==> src/rtl/ifu_prefetch.sv <==
// Instruction-fetch unit: issues requests to a 1-cycle-latency instruction RAM,
// buffers responses in a prefetch queue and presents them to decode with valid/ready.
module ifu_prefetch #(
  parameter int                ADDR_W     = 32,
  parameter logic [ADDR_W-1:0] RESET_PC   = '0,
  parameter int                FIFO_DEPTH = 4
) (
  input  logic                        clk,
  input  logic                        rst,
  output logic                        inst_req,
  output logic [ADDR_W-1:0]           inst_addr,
  input  logic [31:0]                 inst_in,
  input  logic                        redirect_valid,
  input  logic [ADDR_W-1:0]           redirect_pc,
  output logic                        out_valid,
  input  logic                        out_ready,
  output logic [ADDR_W-1:0]           out_pc,
  output logic [31:0]                 out_inst,
  output logic [$clog2(FIFO_DEPTH):0] fifo_cnt
);

  localparam int PTR_W = $clog2(FIFO_DEPTH);
  localparam int CNT_W = PTR_W + 1;

  logic [ADDR_W-1:0] fetch_pc;
  logic [ADDR_W-1:0] pending_pc;
  logic              pending;
  logic [PTR_W-1:0]  rd_ptr;
  logic [PTR_W-1:0]  wr_ptr;
  logic [CNT_W-1:0]  cnt;
  logic [ADDR_W-1:0] mem_pc   [FIFO_DEPTH];
  logic [31:0]       mem_inst [FIFO_DEPTH];
  logic [CNT_W:0]    used;
  logic              push;
  logic              pop;
  logic              unused_low_bits;

  assign unused_low_bits = ^redirect_pc[1:0];

  // Credit counts the in-flight fetch, so a returning response always has a slot.
  always_comb begin
    used      = {1'b0, cnt} + (CNT_W + 1)'(pending);
    inst_req  = !rst && !redirect_valid && (used < (CNT_W + 1)'(FIFO_DEPTH));
    inst_addr = fetch_pc;
    out_valid = (cnt != '0) && !redirect_valid;
    out_pc    = mem_pc[rd_ptr];
    out_inst  = mem_inst[rd_ptr];
    fifo_cnt  = cnt;
    push      = pending && !redirect_valid;
    pop       = out_valid && out_ready;
  end

  always_ff @(posedge clk or posedge rst) begin
    if (rst) begin
      fetch_pc   <= RESET_PC;
      pending_pc <= '0;
      pending    <= 1'b0;
      rd_ptr     <= '0;
      wr_ptr     <= '0;
      cnt        <= '0;
      for (int unsigned i = 0; i < FIFO_DEPTH; i++) begin
        mem_pc[i]   <= '0;
        mem_inst[i] <= '0;
      end
    end else if (redirect_valid) begin
      fetch_pc <= {redirect_pc[ADDR_W-1:2], 2'b00};
      pending  <= 1'b0;
      rd_ptr   <= '0;
      wr_ptr   <= '0;
      cnt      <= '0;
    end else begin
      pending <= inst_req;
      if (inst_req) begin
        pending_pc <= fetch_pc;
        fetch_pc   <= fetch_pc + ADDR_W'(4);
      end
      if (push) begin
        mem_pc[wr_ptr]   <= pending_pc;
        mem_inst[wr_ptr] <= inst_in;
        wr_ptr           <= wr_ptr + PTR_W'(1);
      end
      if (pop) begin
        rd_ptr <= rd_ptr + PTR_W'(1);
      end
      case ({push, pop})
        2'b10:   cnt <= cnt + CNT_W'(1);
        2'b01:   cnt <= cnt - CNT_W'(1);
        default: cnt <= cnt;
      endcase
    end
  end

endmodule

==> config.mk <==
export PLATFORM = ihp-sg13g2
export DESIGN_NAME = ifu_prefetch
export DESIGN_NICKNAME = d
export VERILOG_FILES = /design/src/rtl/ifu_prefetch.sv
export SDC_FILE = /design/constraint.sdc
export NUM_CORES = 1
export LEC_CHECK = 0
export BUFFER_PORTS_ARGS = -buffer_cell sg13g2_buf_2
export CAP_MARGIN = 20
export CORE_UTILIZATION = 40
export DETAILED_ROUTE_END_ITERATION = 10
export SETUP_SLACK_MARGIN = 0.3
export SYNTH_ARGS = -nofsm -noshare
export SYNTH_HDL_FRONTEND = slang
export SYNTH_SLANG_ARGS = --single-unit
==> constraint.sdc <==
create_clock -name clk -period 7.7 [get_ports clk]
set_input_delay 1.155 -clock clk [delete_from_list [all_inputs] [get_ports clk]]
set_output_delay 1.155 -clock clk [all_outputs]
set_load 0.05 [all_outputs]
# After elaboration in Yosys (flattened, before gate mapping)
# Cells that the tools add are included.
# W data, S select, Z words.
[word_totals]
word_cells = 63
regBits = 328
[op_classes]
n_mux = 19
n_reduce_logical = 15
n_lt_le_gt_ge = 4
n_eq_ne = 2
add_sub_neg = 6
bitwise = 3
[op_table]
columns = ["cell", "count"]
rows = [
  ["$bwmux W128", 2],
  ["$mux W32", 7],
  ["$bmux W32 S2", 2],
  ["$demux W32 S2", 1],
  ["$add A32 B3 Y32 const B", 1],
  ["$mux W2", 4],
  ["$ge A3 B3 Y1 const B", 2],
  ["$logic_and A1 B1 Y1", 6],
  ["$not A2 Y3", 2],
  ["$pmux W3 S2", 1],
  ["$reduce_bool A2 Y1", 3],
  ["$reduce_bool A3 Y1", 2],
  ["$add A2 B1 Y2 const B", 2],
  ["$add A3 B1 Y4", 1],
  ["$lt A4 B3 Y1 const B", 1],
  ["$reduce_and A2 Y1", 2],
  ["$add A3 B1 Y3 const B", 1],
  ["$lt A3 B1 Y1 const B", 1],
  ["$mux W3", 1],
  ["$sub A3 B1 Y3 const B", 1],
  ["$eq A2 B1 Y1 const B", 1],
  ["$eq A2 B2 Y1 const B", 1],
  ["$logic_not A1 Y1", 2],
  ["$mux W1", 1],
  ["$not A1 Y1", 1],
]

# Depth between registers and ports, before layout
# Gate-level depths: netlist of run 1.
[logic_depth]
depth_word = 6
mapped_depth = 8
mapped_depth_nobuf = 5

# Worst setup path before layout of run 1
# No wires, ideal clock.
[synth_path]
kind = "input -> output"
from = "input port redirect_valid"
to = "output port out_valid"
slack_ps = 4616
path_stages = 4
arrival_time_ps = 1929
path_cell_list = "buf_1 > buf_1 > buf_1 > nor2_1"
[synth_via]
elab_chain_len = 2
[synth_rtl]
columns = ["item", "line", "source"]
rows = [
  ["from (decl)", "13", "input logic redirect_valid,"],
  ["$logic_not A1 Y1", "45", "out_valid = (cnt != '0) && !redirect_valid;"],
  ["$logic_and A1 B1 Y1", "45", ""],
  ["to (decl)", "15", "output logic out_valid,"],
]
# No other way between the ends.

# Worst setup path in the final report of run 1
[layout_path]
from = "register rd_ptr[0]"
to = "output port out_inst[17]"
[layout_via]
elab_chain_len = 4
[layout_rtl]
columns = ["item", "line", "source"]
rows = [
  ["from (decl)", "28", "logic [PTR_W-1:0] rd_ptr;"],
  ["from (signal assigned)", "83", "rd_ptr <= rd_ptr + PTR_W'(1);"],
  ["$not A2 Y3 (not written as such)", "47", "out_inst = mem_inst[rd_ptr];"],
  ["$bmux W32 S2", "47", ""],
  ["$mux W32 (not written as such) (2 in series)", "47", ""],
  ["to (decl)", "18", "output logic [31:0] out_inst,"],
]
# No other way between the ends. The select of a mux whose other input is x is not followed.

==> summary.txt, run 1 <==
Clocking
  – H-tree depth: 3
  – CTS Buf Count: 49
  – CTS tree: built
  – CTS Hold Bufs: 0
  – Post-CTS Setup Bufs: 0
  – Root Buffer: buf_8
  – Resize count post-CTS: 0
  – Clock Sinks: 316
  – Clock Path Buffers: 3
  – Skew-Pair Late Insertion Delay: 0.31 ns
  – Clock transition at path regs: 0.03 ns

Pwr
  – Power Total: roughly 0.005 W
  – Max IR drop VDD: 0.00178 V
  – Power per Cell Area: 166 nW/µm²
  – Pleak: between 2000 and 2500 nW

Detailed routing
  – Metal4 Wirelength: between 200 and 300 µm
  – DR WL Metal3: 21500 µm
  – Routed wire length per instance: around 37 µm
  – Via count: roughly 8400
  – ANT nets after route: 0
  – DRC Markers: 0
  – Routed WL: 45300 µm
  – Initial DRC Count: 354
  – TritonRoute pass-1 iters: 4
  – DRT Metal2 WL: roughly 24000 µm
  – Vias per cell: 6.85

Floorplan
  – Tap cell count: 0
  – Die Span Y: approximately 290 µm
  – Core ar.: roughly 63000 µm²
  – Initial Util: 0.406
  – FP Rows: 66
  – I/O pins: 169
  – Die Wd: around 290 µm
  – Die ar.: 82900 µm²

Finish
  – Layout cell share with drive strength beyond 1: 0.176
  – Multi-input gate area: 9410 µm²
  – Final Net Count: 1288
  – Finished Layout Cells: 1219
  – P&R area growth vs syn: 15.1%
  – Sequential cell area: roughly 15000 µm²
  – Fin util: 0.467
  – Total of fill cells in the finished design: between 3000 and 4000
  – Ant. Diodes: 0
  – Design Area, Final: 29400 µm²

Global routing
  – GRT Overall Usage: 0.0714
  – Largest net degree at the start of global routing: 9
  – Antenna violations before repair: 0
  – First-pass GRT wire length: 69500 µm
  – Total gr overflow: 0
  – Vias in the first global route: 9353

Timing
  – Slew Limit Fails: 0
  – Final min period: about 3.5 ns
  – Setup TNS: 0 ns
  – RSZ-0062 raised after global routing: false
  – FMAX: between 0.2 and 0.3 GHz
  – Worst slew pin tran: 0.739 ns
  – Final hold viol count: 0
  – Slew margin rel.: 0.705
  – Setup Viol. Count Final: 0
  – Max-fanout violation count: 0
  – Worst clock skew: 0.0124 ns
  – Final period utilization: 0.455

Yosys
  – Most frequent cell after synthesis: dfrbpq_1
  – Post-synth top cells: dfrbpq_1 (316), mux2_1 (279), mux4_1 (62)
  – Sequential fraction of the synthesis area: 0.605
  – Dominant cell type by area after synthesis: dfrbpq_1
  – Largest cells by area after synthesis: dfrbpq_1 (61%), mux2_1 (20%), mux4_1 (9.2%)
  – Synth cell types: 30
  – Post-synthesis area per instance: 27.0 µm²
  – Synth Warn #: 1
  – Synthesized area: 25600 µm²
  – FF+latch count, synth: 316
  – Most used DFF post-synth: dfrbpq_1
  – Share of the synthesized area in the top cell type: 0.605
  – Syn Inst Count: 949

Placed design
  – Gp weighted congestion: 0.514
  – Detailed placement HPWL: between 30000 and 40000 µm
  – Cell Area, Placed: 27400 µm²
  – Placed insts: approximately 1200
  – Port Buffers: 162

Worst setup path
  – Critical Path RT: roughly 6.6 ns
  – WP data arrival: 2.35 ns
  – Critical Path Fanout Max: 8
  – Crit Path Category: flop to output port
  – Worst Setup End Kind: output port
  – CP Launch Type: flop

Hold path
  – Hold Crit Class: flop to flop

Status
  – Status: finished, final reports clean

Run
  – Max-cap violations: 0
[cell usage in the layout, fill, tap and decap left out, types with 14 or more instances in the layout]
| master | n |
|---|---|
| buf_1 | 126 |
| buf_16 | 40 |
| buf_2 | 162 |
| dfrbpq_1 | 316 |
| inv_1 | 16 |
| mux2_1 | 279 |
| mux4_1 | 62 |
| nand2_1 | 41 |
| nand3_1 | 14 |
| nand4_1 | 14 |
| nor2_1 | 14 |
| nor3_1 | 15 |
| o21ai_1 | 20 |
| xnor2_1 | 19 |
[per-stage QoR]
step                setup WS, ns  hold WS, ns
floorplan                   1.01        0.299
global placement            4.27        0.308
detailed placement          4.29        0.309
CTS                         4.10        0.317
global route                3.98        0.323
finish                      4.20        0.314
[registers in the layout, summed over array words and instances, names as in the netlist]
signal / flops
inst_addr: 30
mem_inst: 128
rd_ptr: 2
wr_ptr: 2
fifo_cnt: 3
mem_pc: 120
pending_pc: 30
pending: 1
[logic make-up after synthesis]
group           count (synthesis)  synth area share
compound gates                 35            0.0130
simple gates                  144            0.0505
other cells                     1          0.000284
flops                         316             0.605
mux                           341             0.290
xor+xnor                       25            0.0142
buf+inv                        87            0.0266
[power breakdown]
group	internal [W]	switching, W
logic	0.000367	0.000430
clock network	0.000839	0.000465
registers	0.00263	0.000135
[layer usage]
layer,up-vias,global-route usage,part of all wire
Metal5,-,0,0
Metal4,0,0,0.0057
Metal3,42,0.121,0.47
Metal2,3982,0.169,0.52
Metal1,4327,-,-
[worst max-delay path, cell delays in order, from the launching register on]
cell and delay [ns]:
dfrbpq_1 0.30, buf_1 0.32, buf_1 0.37, buf_1 0.31, buf_1 0.27, mux4_1 0.31, buf_2 0.15
[path summary, 6_finish.rpt]
path / start / to / slack (ns) / cells past startpoint
worst max-delay path: rd_ptr[0] / out_inst[17] / 4.20 / 6
worst min-delay path: mem_pc[98] / mem_pc[98] / 0.31 / 1
worst min register to register: mem_pc[98] / mem_pc[98] / 0.31 / 1
max in group asynchronous: rst / mem_inst[73] / 4.71 / 9
min in group asynchronous: rst / inst_addr[6] / 1.23 / 2
worst max register to register: pending / mem_inst[16] / 5.46 / 6
[final cells by class]
type,instances,area share
Sequential cell,316,0.526
Multi-Input combinational cell,545,0.320
Timing Repair Buffer,288,0.0810
Clock buffer,49,0.0689
Inverter,16,0.00296
Tie cell,4,0.000986
Clock inverter,1,0.000370
Power figures use the tool's default switching activity.
==> run 2, diff against run 1 <==
==> constraint.sdc (replaced) <==
create_clock -name clk -period 3.3 [get_ports clk]
set_input_delay 0.495 -clock clk [delete_from_list [all_inputs] [get_ports clk]]
set_output_delay 0.495 -clock clk [all_outputs]
set_load 0.05 [all_outputs]
==> summary.txt, run 2 (synthesized netlist as in run 1, its figures left out) <==
Clocking
  – Clock Path Buffers: 3
  – H-tree depth: 3
  – Clock Sinks: 316
  – CTS Hold Bufs: 0
  – Root Buffer: buf_8
  – Skew-Pair Late Insertion Delay: 0.31 ns
  – CTS Buf Count: 49
  – CTS tree: built
  – Post-CTS Setup Bufs: 0
  – Resize count post-CTS: 0
  – Clock transition at path regs: approximately 0.030 ns

Placed design
  – Gp weighted congestion: 0.521
  – Dpl ws: 1.17 ns
  – Placed insts: 1180
  – Detailed placement HPWL: 34600 µm
  – Port Buffers: approximately 160

Worst setup path
  – Slowest library cell on the worst path: dfrbpq_1
  – Worst stage delay on the critical path: ~0.36 ns
  – Worst Setup End Kind: output port
  – Cell Chain, Critical Path: buf_2, buf_1, mux4_1, buf_2
  – Crit path launch: rd_ptr[0]
  – CP Launch Type: flop
  – WP data arrival: approximately 1.8 ns
  – Critical Path Fanout Max: 8
  – RR Startpoint: inst_addr[3]
  – Critical Path RT: 2.80 ns
  – Most frequent cell on the critical path: buf_2
  – Crit Path Category: flop to output port

Global routing
  – Largest net degree at the start of global routing: 9
  – Vias in the first global route: 9310
  – GRT Overall Usage: 0.0723
  – First-pass GRT wire length: 69800 µm
  – Antenna violations before repair: 0
  – Total gr overflow: 0

Detailed routing
  – Routed WL: 46200 µm
  – Initial DRC Count: around 330
  – DRC Markers: 0
  – Routed wire length per instance: 37.6 µm
  – Via count: 8382
  – Vias per cell: slightly below 7
  – TritonRoute pass-1 iters: 6
  – ANT nets after route: 0

Finish
  – Ant. Diodes: 0
  – Max FFs per register: around 130
  – Finished Layout Cells: 1230
  – Commonest non-fill, non-tap cell in the layout: dfrbpq_1
  – Largest regs: mem_inst (128), mem_pc (120)
  – Final Net Count: roughly 1300
  – P&R area growth vs syn: 15.6%
  – Reg with most FFs: mem_inst
  – Most frequent cells in the layout: dfrbpq_1 (316), mux2_1 (279), buf_2 (170)
  – Layout cell share with drive strength beyond 1: 0.185

Floorplan
  – Initial Util: 0.406
  – Die Span Y: approximately 290 µm
  – I/O pins: between 150 and 200
  – Core ar.: 63000 µm²
  – Die Wd: between 200 and 300 µm
  – Tap cell count: 0
  – FP Rows: 66
  – Die ar.: 82900 µm²

Timing
  – Final min period: about 2.2 ns
  – Setup Viol. Count Final: 0
  – Final period utilization: 0.682
  – Min Hold Slack: 0.314 ns
  – Slew Limit Fails: 0
  – Slew margin rel.: 0.715
  – Worst clock skew: 0.00951 ns
  – PnR worst setup slack: 1.05 ns
  – RSZ-0062 raised after global routing: false
  – Final hold viol count: 0
  – FMAX: 0.445 GHz
  – Worst slew pin tran: slightly above 0.7 ns
  – Max-fanout violation count: 0
  – Setup TNS: 0 ns

Run
  – Max-cap violations: 0

Pwr
  – Net Switching: 0.00241 W
  – Power per Cell Area: approximately 380 nW/µm²
  – Switch share: 0.212
  – Max IR drop VDD: between 0.005 and 0.006 V
  – Clk pwr share: 0.268
  – Power Total: 0.0114 W
  – Logic pwr share: 0.164
  – Pleak: 2320 nW
  – Sequential power share: 0.569
  – Int Pwr: 0.00896 W

Status
  – Status: finished, final reports clean

Hold path
  – Hold Crit Class: flop to flop
  – HP Start: mem_pc[41]
## run 2: changes by cell type in the layout (fill, tap and decap cells not counted)
cell,change
inv_4,+1
buf_2,+8
buf_8,+1
buf_1,-1
buf_4,+3
inv_1,-1
## run 2: critical path: cells and delay by family (launching register included)
kind | cells | cell delay [ns]
buf+inv | 3 | 0.76
mux | 1 | 0.32
flops | 1 | 0.36
## run 2: layout make-up
type / count / area, µm²
multi-input cells: 545 / 9410
repair buffers: 299 / 2520
fillers: 3388 / 33400
inverters: 16 / 92.5
flip-flops and latches: 316 / 15500
clock inverters: 1 / 10.9
tie cells: 4 / 29.0
clock buffers: 49 / 2030
## run 2: final timing paths
kind,to,slack (ns),depth (start not counted)
setup / recovery,out_inst[31],1.05,4
setup reg to reg,inst_addr[28],1.35,7
hold reg to reg,mem_pc[41],0.31,1
hold / removal,mem_pc[41],0.31,1
max in group asynchronous,mem_inst[51],1.92,6
min in group asynchronous,mem_pc[116],0.59,3
## run 2: power groups by stage
stage	combinational [W]	clock [W]	sequential [W]
after floorplan	0.00136	0	0.00646
after detailed placement	0.00189	0	0.00651
final	0.00186	0.00304	0.00647
after global placement	0.00187	0	0.00650
after global routing	0.00199	0.00319	0.00654
after CTS	0.00190	0.00306	0.00648
## run 2: routing by layer
layer	vias to the layer above	routed length, µm	GRT usage
Metal1	4350	-	-
Metal2	3971	24800	0.174
Metal3	61	21000	0.119
Metal4	0	341	0.000259
Metal5	-	0	0
## run 2: stage by stage
| stage | cell area (µm²) | util |
|---|---|---|
| 6_report | 29600 | 0.469 |
| 3_5_place_dp | 27500 | 0.437 |
| 4_1_cts | 29600 | 0.469 |
| 3_3_place_gp | 27500 | 0.437 |
| 5_1_grt | 29600 | 0.469 |
| 2_1_floorplan | 25600 | - |
==> run 3, diff against run 2 <==
--- a/config.mk
+++ b/config.mk
@@ -5,6 +5,7 @@
 export SDC_FILE = /design/constraint.sdc
 export NUM_CORES = 1
 export LEC_CHECK = 0
+export ABC_AREA = 1
 export BUFFER_PORTS_ARGS = -buffer_cell sg13g2_buf_2
 export CAP_MARGIN = 20
 export CORE_UTILIZATION = 40
==> constraint.sdc (replaced) <==
create_clock -name clk -period 1.91 [get_ports clk]
set_input_delay 0.2865 -clock clk [delete_from_list [all_inputs] [get_ports clk]]
set_output_delay 0.2865 -clock clk [all_outputs]
set_load 0.05 [all_outputs]
==> summary.txt, run 3 <==
Status
  – Status: complete, but fails checks
  – Failing checks: negative setup slack

Floorplan
  – I/O pins: 169
  – Core ar.: 63200 µm²
  – Die ar.: between 80000 and 90000 µm²
  – Tap cell count: 0
  – Die Span Y: 289 µm
  – Die Wd: 289 µm
  – FP Rows: 66
  – Initial Util: 0.409

Finish
  – Total of fill cells in the finished design: about 3600
  – Layout cell share with drive strength beyond 1: 0.167
  – Reg with most FFs: mem_inst
  – Final Net Count: 2034
  – Most frequent cells in the layout: nand2_1 (431), dfrbpq_1 (310), o21ai_1 (296)
  – Ant. Diodes: 0
  – P&R area growth vs syn: 22.9%
  – Largest regs: mem_inst (128), mem_pc (120)
  – Max FFs per register: about 130
  – Commonest non-fill, non-tap cell in the layout: nand2_1
  – Finished Layout Cells: about 2000
  – Design Area, Final: 31800 µm²

Global routing
  – Largest net degree at the start of global routing: 9
  – Total gr overflow: 0
  – Vias in the first global route: 12600
  – GRT Overall Usage: 0.0807
  – Antenna violations before repair: 0
  – First-pass GRT wire length: 82800 µm

Yosys
  – Sequential fraction of the synthesis area: 0.599
  – Synth Warn #: 1
  – Largest cells by area after synthesis: dfrbpq_1 (60%), nand2_1 (12%), o21ai_1 (10%)
  – Share of the synthesized area in the top cell type: 0.599
  – Post-synthesis area per instance: 16.3 µm²
  – Dominant cell type by area after synthesis: dfrbpq_1
  – Syn Inst Count: ~1600
  – Most used DFF post-synth: dfrbpq_1
  – Most frequent cell after synthesis: nand2_1
  – FF+latch count, synth: 316
  – Synth cell types: 21
  – Post-synth top cells: nand2_1 (440), dfrbpq_1 (316), o21ai_1 (296)
  – Synthesized area: around 26000 µm²

Pwr
  – Switch share: 0.268
  – Logic pwr share: 0.254
  – Power Total: 0.0216 W
  – Net Switching: 0.00580 W
  – Sequential power share: 0.502
  – Clk pwr share: 0.244
  – Max IR drop VDD: 0.00956 V
  – Power per Cell Area: 681 nW/µm²
  – Pleak: 2180 nW
  – Int Pwr: around 0.016 W

Worst setup path
  – WP data arrival: ~2.2 ns
  – Cell family with most CP delay: simple AND/OR/NAND/NOR gates
  – Stages on worst setup path: 16
  – Cell Chain, Critical Path: nand2_2, nor3_2, nand4_1, buf_2, nor3_2, nand4_1, nor3_2, nand4_1, nor3_2, nand4_1, nor3_2, buf_2, nand2_2, nand2_2, nand3_1, nand3_1
  – Most frequent cell on the critical path: nor3_2
  – Worst path bufs/invs: 2
  – Setup crit end: inst_addr[27]
  – Crit path launch: inst_addr[2]
  – Critical Path RT: 2.09 ns
  – RR Startpoint: inst_addr[2]
  – End of the worst register-to-register path: inst_addr[27]
  – CP Launch Type: flop
  – Worst stage delay on the critical path: 0.19 ns
  – Critical Path Fanout Max: 4
  – Crit Path Category: flop to flop
  – Slowest library cell on the worst path: nand4_1
  – Worst Setup End Kind: flop
  – Reg2Reg Setup Slack: -0.15 ns
  – Worst reg-to-reg path cell count: 16

Clocking
  – Clock transition at path regs: roughly 0.02 ns
  – Clock Sinks: approximately 320
  – H-tree depth: 3
  – Root Buffer: buf_8
  – CTS tree: built
  – CTS Hold Bufs: 0
  – CTS Buf Count: 49
  – Skew-Pair Late Insertion Delay: 0.31 ns
  – Clock Path Buffers: 3

Timing
  – Final min period: a little over 2 ns
  – FMAX: 0.486 GHz
  – Max-fanout violation count: 0
  – Worst slew pin tran: 0.247 ns
  – PnR worst setup slack: -0.147 ns
  – Final hold viol count: 0
  – Worst clock skew: 0.0105 ns
  – Slew Limit Fails: 0
  – Setup TNS: -0.744 ns
  – Slew margin rel.: 0.901
  – Setup Viol. Count Final: 7
  – RSZ-0062 raised after global routing: true
  – Final period utilization: 1.08

Placed design
  – Dpl ws: -0.113 ns
  – Gp weighted congestion: 0.544
  – Port Buffers: 162
  – Placed insts: 1893
  – Cell Area, Placed: 28500 µm²
  – Detailed placement HPWL: 40000 µm

Run
  – Max-cap violations: 0

Detailed routing
  – Initial DRC Count: 529
  – DRT Metal2 WL: 26600 µm
  – Routed WL: ~53000 µm
  – Vias per cell: 6.16
  – Via count: approximately 12000
  – ANT nets after route: 0
  – Routed wire length per instance: 27.0 µm
  – DRC Markers: 0
  – DR WL Metal3: 25800 µm
  – TritonRoute pass-1 iters: 4
  – Metal4 Wirelength: 660 µm

Hold path
  – Hold Crit Class: input port to flop
[run 3: worst reg2reg max path, stage by stage (launching register included)]
cell	delay (ns)
dfrbpq_2	0.18
nand2_2	0.06
nor3_2	0.08
nand4_1	0.11
buf_2	0.11
nor3_2	0.08
nand4_1	0.17
nor3_2	0.15
nand4_1	0.16
nor3_2	0.11
nand4_1	0.19
nor3_2	0.16
buf_2	0.13
nand2_2	0.07
nand2_2	0.03
nand3_1	0.07
nand3_1	0.05
[run 3: final cells by class]
| cell class | count | area [µm²] | share of cell area |
|---|---|---|---|
| Inverter | 103 | 619 | 0.0195 |
| Clock inverter | 1 | 10.9 | 0.000343 |
| Tie cell | 4 | 29.0 | 0.000914 |
| Timing Repair Buffer | 450 | 4630 | 0.146 |
| Multi-Input combinational cell | 1042 | 8940 | 0.282 |
| Clock buffer | 49 | 2030 | 0.0638 |
| Sequential cell | 316 | 15500 | 0.488 |
[run 3: repair_timing]
| action | 4_1_cts | 5_1_grt |
|---|---|---|
| pin swaps | 15 | 24 |
| gates resized for setup | 107 | 73 |
| setup buffers | 7 | 15 |
| setup endpoints to repair | 74 | 100 |
[run 3: cell families after synthesis]
family                    Yosys count  synth area share
AOI/OAI and AO/OA                 526             0.191
xor gates and xnor gates           10           0.00562
buffers and inverters             223            0.0563
DFF                               316             0.599
muxes                               1          0.000702
other                               1          0.000281
and+or+nand+nor                   505             0.147
[run 3: how the worst min path moves through the flow]
stage | from | to | slack, ns | cells after the start
after detailed placement | mem_inst[0] | mem_inst[0] | 0.28 | 2
after floorplan | pending_pc[10] | pending_pc[10] | 0.27 | 2
final | redirect_pc[2] | inst_addr[2] | 0.17 | 3
after global placement | mem_inst[24] | mem_inst[24] | 0.28 | 2
after CTS | redirect_pc[2] | inst_addr[2] | 0.15 | 3
after global routing | redirect_pc[2] | inst_addr[2] | 0.16 | 3
[run 3: per-layer routing]
metal,GRT usage,vias to the layer above,part of all wire
Metal5,0,-,0
Metal3,0.141,146,0.49
Metal1,-,6333,-
Metal2,0.185,5625,0.50
Metal4,0.000153,0,0.012
[run 3: through the flow]
step	util	hold WS (ns)
2_1_floorplan	-	0.268
3_3_place_gp	0.451	0.278
3_5_place_dp	0.451	0.280
4_1_cts	0.492	0.147
5_1_grt	0.502	0.157
6_report	0.502	0.174
[run 3: power groups by stage]
stage               Sequential [W]  Combinational, W  Clock, W
floorplan                   0.0109           0.00305         0
global placement            0.0109           0.00474         0
detailed placement          0.0109           0.00478         0
CTS                         0.0109           0.00519   0.00532
global route                0.0109           0.00596   0.00555
finish                      0.0109           0.00550   0.00527
